File: config.mk
export PLATFORM = ihp-sg13g2
export DESIGN_NAME = mesh_egress_arbiter
export DESIGN_NICKNAME = d
export VERILOG_FILES = /design/src/rtl/mesh_egress_arbiter.sv
export SDC_FILE = /design/constraint.sdc
export NUM_CORES = 1
export LEC_CHECK = 0
export BUFFER_PORTS_ARGS = -buffer_cell sg13g2_buf_2
export CAP_MARGIN = 20
export CORE_MARGIN = 17
export CORE_UTILIZATION = 40
export DETAILED_ROUTE_END_ITERATION = 6
export PLACE_DENSITY = 0.79
export SLEW_MARGIN = 0
export SYNTH_ARGS = -nofsm -noshare
export SYNTH_HDL_FRONTEND = slang
export SYNTH_SLANG_ARGS = --single-unit
File: constraint.sdc
create_clock -name clk -period 8.8 [get_ports clk]
set_clock_uncertainty 0.15 [all_clocks]
set_input_delay 1.32 -clock clk [delete_from_list [all_inputs] [get_ports clk]]
set_output_delay 1.32 -clock clk [all_outputs]
set_load 0.01 [all_outputs]
File: src/rtl/mesh_egress_arbiter.sv
// mesh_egress_arbiter
//   Round-robin drain of the mesh terminal FIFOs into one registered
//   valid/ready stream. One-hot pop strobes are issued to the terminal
//   FIFOs. An optional burst allowance lets one terminal keep the grant
//   for up to BURST consecutive pops before the search rotates.
//
// Ports
//   clk        clock, rising edge
//   reset      asynchronous, active-high reset
//   enable     low blocks new pops; a held packet still drains
//   pndng      per-terminal FIFO head valid
//   data_out   per-terminal FIFO head, terminal i at [i*PCKG_SZ +: PCKG_SZ]
//   pop        one-hot pop strobe (combinational, no path from data_out)
//   m_valid    output register holds a packet
//   m_data     packet payload
//   m_src      source terminal index of the packet
//   m_ready    downstream accept
//   pkt_count  packets popped since reset, wraps modulo 2^32
module mesh_egress_arbiter #(
    parameter int ROWS    = 4,
    parameter int COLUMS  = 4,
    parameter int PCKG_SZ = 32,
    parameter int BURST   = 1,
    localparam int unsigned NTERM = ROWS * 2 + COLUMS * 2,
    localparam int IW = $clog2(NTERM)
) (
    input  logic                     clk,
    input  logic                     reset,
    input  logic                     enable,
    input  logic [NTERM-1:0]         pndng,
    input  logic [NTERM*PCKG_SZ-1:0] data_out,
    output logic [NTERM-1:0]         pop,
    output logic                     m_valid,
    output logic [PCKG_SZ-1:0]       m_data,
    output logic [IW-1:0]            m_src,
    input  logic                     m_ready,
    output logic [31:0]              pkt_count
);

    localparam int BW = $clog2(BURST + 1);

    typedef enum logic {IDLE, OWN} state_t;

    state_t        state, state_nx;
    logic [IW-1:0] owner, owner_nx;
    logic [IW-1:0] rr_ptr, rr_nx;
    logic [BW-1:0] burst_cnt, burst_nx;

    logic          can_accept;
    logic          allowed;
    logic          leave;
    logic          do_pop;
    logic [IW-1:0] gnt;
    logic [IW-1:0] base;
    logic [IW-1:0] pick;
    logic          found;

    assign can_accept = !m_valid || m_ready;
    assign allowed    = enable && can_accept && (|pndng);

    // A terminal leaving OWN is searched past, so it can only be re-picked last.
    assign base = (state == OWN) ? owner : rr_ptr;

    // Circular first-requester search starting at base+1.
    always_comb begin
        int unsigned idx;
        found = 1'b0;
        pick  = '0;
        for (int unsigned k = 1; k <= NTERM; k++) begin
            idx = 32'(base) + k;
            if (idx >= NTERM) begin
                idx = idx - NTERM;
            end
            if (!found && pndng[idx[IW-1:0]]) begin
                found = 1'b1;
                pick  = idx[IW-1:0];
            end
        end
    end

    always_comb begin
        state_nx = state;
        owner_nx = owner;
        burst_nx = burst_cnt;
        rr_nx    = rr_ptr;
        do_pop   = 1'b0;
        gnt      = pick;
        leave    = 1'b0;

        case (state)
            OWN: begin
                if (pndng[owner] && (burst_cnt < BW'(BURST))) begin
                    if (allowed) begin
                        do_pop   = 1'b1;
                        gnt      = owner;
                        burst_nx = burst_cnt + 1'b1;
                    end
                end else if (!pndng[owner] || allowed) begin
                    // Owner ran dry or used its allowance: release and
                    // fall through to a fresh selection this same cycle.
                    leave    = 1'b1;
                    rr_nx    = owner;
                    state_nx = IDLE;
                end
            end
            default: leave = 1'b1;
        endcase

        if (leave && allowed && found) begin
            do_pop   = 1'b1;
            gnt      = pick;
            owner_nx = pick;
            burst_nx = BW'(1);
            if (BURST > 1) begin
                state_nx = OWN;
            end else begin
                rr_nx = pick;
            end
        end
    end

    always_comb begin
        pop = '0;
        if (do_pop && !reset) begin
            pop[gnt] = 1'b1;
        end
    end

    always_ff @(posedge clk or posedge reset) begin
        if (reset) begin
            state     <= IDLE;
            owner     <= '0;
            burst_cnt <= '0;
            rr_ptr    <= IW'(NTERM - 1);
            m_valid   <= 1'b0;
            m_data    <= '0;
            m_src     <= '0;
            pkt_count <= '0;
        end else begin
            state     <= state_nx;
            owner     <= owner_nx;
            burst_cnt <= burst_nx;
            rr_ptr    <= rr_nx;
            if (do_pop) begin
                m_data    <= data_out[32'(gnt) * PCKG_SZ +: PCKG_SZ];
                m_src     <= gnt;
                m_valid   <= 1'b1;
                pkt_count <= pkt_count + 32'd1;
            end else if (m_valid && m_ready) begin
                m_valid <= 1'b0;
            end
        end
    end

endmodule

==> results of run 1 <==
worst max-delay path by stage:
stage | from | end | slack (ns) | depth (start not counted)
final | state | m_data[6] | 3.06 | 24
after global placement | pndng[7] | m_data[6] | 3.18 | 21
after global routing | state | m_data[6] | 2.85 | 24
after CTS | state | m_data[6] | 3.26 | 24
after detailed placement | pndng[7] | m_data[6] | 2.96 | 21
after floorplan | pndng[2] | pop[15] | 3.80 | 18
metrics by stage:
step	setup slack, ns	cells	util (%)	hold slack (ns)
6_report	3.06	1778	50.5	0.130
5_1_grt	2.85	1778	50.5	0.140
4_1_cts	3.26	1778	50.5	0.135
3_5_place_dp	2.96	1760	49.0	0.123
3_3_place_gp	3.18	1760	49.0	0.120
2_1_floorplan	3.80	1183	-	0.121
cell usage after synthesis (12+ instances only):
| cell type | count | share of area [%] |
|---|---|---|
| buf_4 | 74 | 5.4 |
| nand4_1 | 39 | 2.1 |
| nand3_1 | 30 | 1.4 |
| o21ai_1 | 36 | 1.6 |
| buf_2 | 21 | 0.96 |
| and2_1 | 17 | 0.78 |
| inv_1 | 25 | 0.68 |
| a221oi_1 | 14 | 1.0 |
| a22oi_1 | 122 | 6.7 |
| mux2_1 | 252 | 23 |
| a21oi_1 | 37 | 1.7 |
| xor2_1 | 12 | 0.88 |
| nor2_1 | 52 | 1.9 |
| dfrbpq_1 | 79 | 19 |
| mux4_1 | 75 | 14 |
| xnor2_1 | 29 | 2.1 |
| and4_1 | 15 | 1.1 |
| nand2b_1 | 20 | 0.91 |
| nand2_1 | 76 | 2.8 |
| buf_1 | 35 | 1.3 |
| buf_8 | 39 | 4.6 |
final cells by class:
cell class                      instances  area (um2)  area share [%]
Multi-Input combinational cell        907       13400            54.1
Timing Repair Buffer                  748        6550            26.5
Sequential cell                        79        3870            15.7
Clock buffer                           17         749            3.04
Inverter                               26         143           0.581
Clock inverter                          1        5.44          0.0221
state kept, by name (all words and copies together) (netlist names):
name and flops:
m_data 32, burst_cnt 1, pkt_count 32, owner 4
m_valid 1, rr_ptr 4, state 1, m_src 4
worst reg2reg max path, delay by kind of cell, from the launching register on:
kind                   cells  stage delay, ns
buffers and inverters     10            2.35
and+or+nand+nor            7            1.44
muxes                      4            0.91
AOI/OAI and AO/OA          3            0.52
DFF                        1            0.24
cells in the final DEF, fill, tap and decap left out, drive strengths merged, types with 24 or more instances in the layout:
cell and n:
a22oi 122, mux4 75, nand2b 24, o21ai 36, xnor2 29, nand2 82, nor2 52, inv 27
a21oi 39, nand4 39, mux2 252, nand3 30, buf 765, dfrbpq 79
cell families after synthesis:
family                 after synthesis
multiplexers                       327
AO/OA/AOI/OAI                      218
buffers and inverters              197
XOR/XNOR                            41
AND/OR/NAND/NOR                    321
flip-flops                          79
per-layer routing:
metal | GRT usage (%) | share of wire [%]
Metal2 | 33.5 | 46
Metal5 | 0.132 | 0.37
Metal3 | 23.5 | 45
Metal4 | 1.26 | 8.2
==> results.sh, run 1 <==
export IMPL_routed_via_count=12700
export IMPL_nWellTaps=0
export IMPL_ff2ff_path_depth=24
export IMPL_globalRouteTotalUtil_pct=14.3
export IMPL_wire_length_of_the_first_global_routing_pass_um=104000
export IMPL_synth_yosys_seq_area_share_pct=19.5
export IMPL_critical_path_reg2reg_endpoint="m_data[6]"
export IMPL_ioPinCount=617
export IMPL_routabilityCongestion=0.732
export IMPL_worst_setup_path_type="reg2reg"
export IMPL_r2r_start="state"
export IMPL_number_of_max_fanout_violations_in_the_final_report=1
export IMPL_ant_nets=0
export IMPL_clk_latency_ns=0.30
export IMPL_crit_required_ns=8.82
export IMPL_stdcell_area_mm2=0.0247
export IMPL_start_util_pct=40.7
export IMPL_placedInstanceArea_mm2=0.0239
export IMPL_overflow=0
export IMPL_detail_route_iter0_violations=1115
export IMPL_ys_ff_latch=79
export IMPL_worstPathArrival_ns=5.76
export IMPL_gate_count_of_the_mapped_netlist=1183
export IMPL_num_antenna_cells=0
export IMPL_fill_cells=2828
export IMPL_dr_wl_metal4_um=6280
export IMPL_max_clock_freq_ghz=0.174
export IMPL_floorplan_die_height_um=257
export IMPL_critical_path_endpoint_type="register"
export IMPL_detail_route_drc_violations=0
export IMPL_worst_hold_path_num_cells=1
export IMPL_yosysWarningCount=1
export IMPL_tritoncts="done"
export IMPL_cts_repair_resized=0
export IMPL_share_of_layout_cells_above_drive_strength_1_pct=36.7
export IMPL_result_of_the_run="finished with violations"
export IMPL_number_of_nets_produced_by_synthesis=1715
export IMPL_synth_compound_area_share_pct=11.6
export IMPL_worstHoldEndpoint="pkt_count[31]"
export IMPL_largest_stage_delay_on_the_critical_path_ns=0.32
export IMPL_drt_total_wl_um=76400
export IMPL_timing_critical_path_buf_inv=10
export IMPL_antenna_found_initial=0
export IMPL_htree_levels=4
export IMPL_netlist_area_mm2=0.0199
export IMPL_reg2reg_slack_ns=3.06
export IMPL_timing_hold_violations_final=0
export IMPL_multiplexer_share_of_the_synthesized_area_pct=37.4
export IMPL_detailroute_wirelength_metal3_um=34400
export IMPL_drt_first_pass_iters=5
export IMPL_synth_lib_cells_used_distinct=39
export IMPL_cts_reportedPaths_clkPinSlew_ns=0.03
export IMPL_synth_comb_area_leader="multiplexers"
export IMPL_most_used_flip_flop_cell_after_synthesis="dfrbpq_1"
export IMPL_grt_setup_unrepaired="no"
export IMPL_pin_count_of_the_biggest_net_entering_global_routing=17
export IMPL_synth_simple_gate_area_share_pct=15.2
export IMPL_actual_transition_at_the_worst_max_transition_pin_ns=0.680
export IMPL_chipWidth_um=257
export IMPL_num_nets_final=2311
export IMPL_area_growth_syn_to_layout_pct=24.0
export IMPL_timing_final_crit_period_ns=5.74
export IMPL_critPathSlowestCell="a22oi_1"
export IMPL_first_global_vias=12600
export IMPL_critical_path_peak_fanout=8
export IMPL_worstPathCellList="buf_1 -> or2_1 -> and2_1 -> buf_1 -> buf_1 -> mux4_1 -> mux4_1 -> nor4_2 -> nand3_1 -> nor3_2 -> nor2b_1 -> a221oi_1 -> a22oi_1 -> buf_1 -> buf_1 -> buf_1 -> buf_1 -> buf_1 -> buf_1 -> buf_1 -> mux2_1 -> a22oi_1 -> nand4_1 -> mux2_1"
export IMPL_timing_setup_tns_ns=0
export IMPL_post_synth_cell_area_avg_um2=16.8
export IMPL_floorplan_die_area_mm2=0.0661
export IMPL_clock_sink_count=79
export IMPL_critical_path_top_delay_family="buffers and inverters"
export IMPL_layout_worst_path_cycle_share_pct=65.2
export IMPL_hold_path_startpoint="pkt_count[31]"
export IMPL_port_buffer_count=616
export IMPL_dpl_hpwl_um=66600
export IMPL_route_detailed_vias_per_inst=7.13
export IMPL_design_core_area_mm2=0.0488
export IMPL_maxSlewViolCount=0
export IMPL_cts_hold_fix_buffers=0
export IMPL_worstSetupStartpointType="register"
export IMPL_post_cts_repair_setup_buffers=0
export IMPL_cts_max_path_buffers=2
export IMPL_clk_root_buffer_cell="buf_8"
export IMPL_cap_violations=0
export IMPL_final_setup_violation_count=0
export IMPL_timing_hold_worst_class="reg2reg"
export IMPL_share_of_the_synthesized_netlist_area_taken_by_xor_and_xnor_gates_pct=2.99
export IMPL_routedLengthmetal2_um=35300
export IMPL_cpMostUsedCell="buf_1"
export IMPL_cts_buffers_inserted=17
export IMPL_violations_in_the_final_reports="fanout limit"
export IMPL_rows=58
export IMPL_drt_wirelength_per_cell_um=42.9
export IMPL_maxSlewHeadroom_pct=72.9
Power of run 1 is not shown: default switching activity piles up to over one toggle a cycle in this logic, so the estimate is an artifact.
==> run 2: changes to the inputs <==
==> constraint.sdc (replaced) <==
create_clock -name clk -period 5.95 [get_ports clk]
set_clock_uncertainty 0.15 [all_clocks]
set_input_delay 0.8925 -clock clk [delete_from_list [all_inputs] [get_ports clk]]
set_output_delay 0.8925 -clock clk [all_outputs]
set_load 0.01 [all_outputs]
==> run 2 against run 1 <==
The flow still finishes with violations (fanout limit); register-to-register slack worse by 2.1 ns; sequential cell count unchanged; first-iteration DRC count is 8.8% higher; highest routed layer unchanged; cell count rose by 0.28%; sequential share of layout area barely moved; utilization up 0.082 points; non-clock buffer count up 5; cell area is 0.16% higher; critical endpoint is now pop[14]; die area did not move; critical path type is now reg2out.
==> results.sh, run 2 (same netlist as run 1, synthesis figures left out) <==
export IMPL_result_of_the_run="finished with violations"
export IMPL_violations_in_the_final_reports="fanout limit"
export IMPL_nWellTaps=0
export IMPL_number_of_max_fanout_violations_in_the_final_report=1
export IMPL_floorplan_die_area_mm2=0.0661
export IMPL_area_growth_syn_to_layout_pct=24.2
export IMPL_route_detailed_vias_per_inst=7.21
export IMPL_post_cts_repair_setup_buffers=0
export IMPL_worstPathArrival_ns=4.19
export IMPL_antenna_found_initial=0
export IMPL_routedLengthmetal2_um=35600
export IMPL_timing_critical_path_buf_inv=5
export IMPL_critical_path_top_delay_family="simple AND/OR/NAND/NOR gates"
export IMPL_maxSlewHeadroom_pct=73.8
export IMPL_chipWidth_um=257
export IMPL_num_nets_final=2316
export IMPL_dr_wl_metal4_um=6810
export IMPL_detail_route_drc_violations=0
export IMPL_reg2reg_slack_ns=0.97
export IMPL_clock_sink_count=79
export IMPL_globalRouteTotalUtil_pct=14.6
export IMPL_detailroute_wirelength_metal3_um=34900
export IMPL_worstSetupStartpointType="register"
export IMPL_reg_largest_list="m_data x32, pkt_count x32"
export IMPL_clk_latency_ns=0.29
export IMPL_cts_buffers_inserted=17
export IMPL_ff2ff_path_depth=21
export IMPL_critical_path_reg2reg_endpoint="m_data[25]"
export IMPL_drt_wirelength_per_cell_um=43.3
export IMPL_ioPinCount=617
export IMPL_floorplan_die_height_um=257
export IMPL_worst_setup_path_type="reg2out"
export IMPL_cts_max_path_buffers=2
export IMPL_routed_via_count=12800
export IMPL_first_global_vias=12500
export IMPL_layout_worst_path_cycle_share_pct=87.9
export IMPL_ant_nets=0
export IMPL_detail_route_iter0_violations=1213
export IMPL_start_util_pct=40.7
export IMPL_drt_first_pass_iters=5
export IMPL_cts_reportedPaths_clkPinSlew_ns=0.03
export IMPL_overflow=0
export IMPL_crit_required_ns=4.91
export IMPL_drt_total_wl_um=77300
export IMPL_clk_root_buffer_cell="buf_8"
export IMPL_cts_hold_fix_buffers=0
export IMPL_max_clock_freq_ghz=0.191
export IMPL_maxSlewViolCount=0
export IMPL_dpl_hpwl_um=67500
export IMPL_timing_hold_violations_final=0
export IMPL_critical_path_endpoint_type="output port"
export IMPL_timing_setup_tns_ns=0
export IMPL_share_of_layout_cells_above_drive_strength_1_pct=36.7
export IMPL_grt_setup_unrepaired="no"
export IMPL_actual_transition_at_the_worst_max_transition_pin_ns=0.657
export IMPL_final_setup_violation_count=0
export IMPL_rows=58
export IMPL_layout_cells_most_common_list="buf_2, mux2_1, buf_1, a22oi_1, dfrbpq_1"
export IMPL_num_antenna_cells=0
export IMPL_critPathSlowestCell="buf_1"
export IMPL_wire_length_of_the_first_global_routing_pass_um=106000
export IMPL_timing_hold_worst_class="reg2reg"
export IMPL_worstHoldEndpoint="pkt_count[31]"
export IMPL_r2r_start="state"
export IMPL_cap_violations=0
export IMPL_layout_commonest_cell="buf_2"
export IMPL_pin_count_of_the_biggest_net_entering_global_routing=17
export IMPL_worst_hold_path_num_cells=1
export IMPL_timing_final_crit_period_ns=5.23
export IMPL_fill_cells=2798
export IMPL_design_core_area_mm2=0.0488
export IMPL_hold_path_startpoint="pkt_count[31]"
export IMPL_tritoncts="done"
export IMPL_largest_stage_delay_on_the_critical_path_ns=0.33
export IMPL_htree_levels=4
export IMPL_cpMostUsedCell="buf_1"
export IMPL_routabilityCongestion=0.744
export IMPL_critical_path_peak_fanout=8
export IMPL_cts_repair_resized=0
export IMPL_worstPathCellList="buf_1 -> or2_1 -> and2_1 -> buf_1 -> buf_1 -> mux4_1 -> mux4_1 -> nor4_2 -> nand3_1 -> nor4_1 -> a221oi_1 -> o21ai_1 -> mux2_1 -> buf_1 -> nor3_2 -> nand2_2 -> nor3_1 -> buf_2"
export IMPL_port_buffer_count=616
-- run 2: cell count changes in the layout (fill, tap and decap cells not counted) --
cell	change
buf_1	+3
buf_2	+2
-- run 2: worst reg2reg max path: cells and delay by family (launching register included) --
kind                   cells  stage delay [ns]
AOI/OAI and AO/OA          2             0.44
buffers and inverters      7             1.62
DFF                        1             0.22
muxes                      4             0.97
and+or+nand+nor            8             1.46
-- run 2: final cells by class --
cell class | instances | area [um2] | share of cell area, %
clock buffer | 17 | 749 | 3.03
clock inverter | 1 | 5.44 | 0.0220
inverter | 26 | 143 | 0.580
multi-input combinational | 907 | 13400 | 54.0
sequential | 79 | 3870 | 15.7
timing repair buffer | 753 | 6590 | 26.7
-- run 2: worst max-delay path by stage --
stage	slack (ns)	cells after the start	to	start
5_1_grt	0.45	18	pop[14]	state
2_1_floorplan	1.80	18	pop[15]	pndng[2]
6_report	0.72	18	pop[14]	state
3_3_place_gp	1.26	18	m_data[23]	pndng[7]
3_5_place_dp	1.00	21	m_data[25]	state
4_1_cts	0.78	18	pop[14]	state
-- run 2: layer usage --
metal / vias to the layer above / share of wire (%) / GRT usage [%]
Metal4: 12 / 8.8 / 1.65
Metal3: 890 / 45 / 24.1
Metal1: 5771 / - / -
Metal2: 6174 / 46 / 33.7
Metal5: - / 0.032 / 0
-- run 2: stage by stage --
| stage | utilization [%] | std cells | worst slack (ns) | area, um2 | hold WS (ns) |
|---|---|---|---|---|---|
| 6_report | 50.6 | 1783 | 0.720 | 24700 | 0.134 |
| 5_1_grt | 50.6 | 1783 | 0.450 | 24700 | 0.139 |
| 4_1_cts | 50.6 | 1783 | 0.783 | 24700 | 0.132 |
| 3_5_place_dp | 49.1 | 1765 | 1.00 | 24000 | 0.123 |
| 3_3_place_gp | 49.1 | 1765 | 1.26 | 24000 | 0.120 |
| 2_1_floorplan | - | 1183 | 1.80 | 19900 | 0.121 |
Power of run 2 is left out for the same reason.
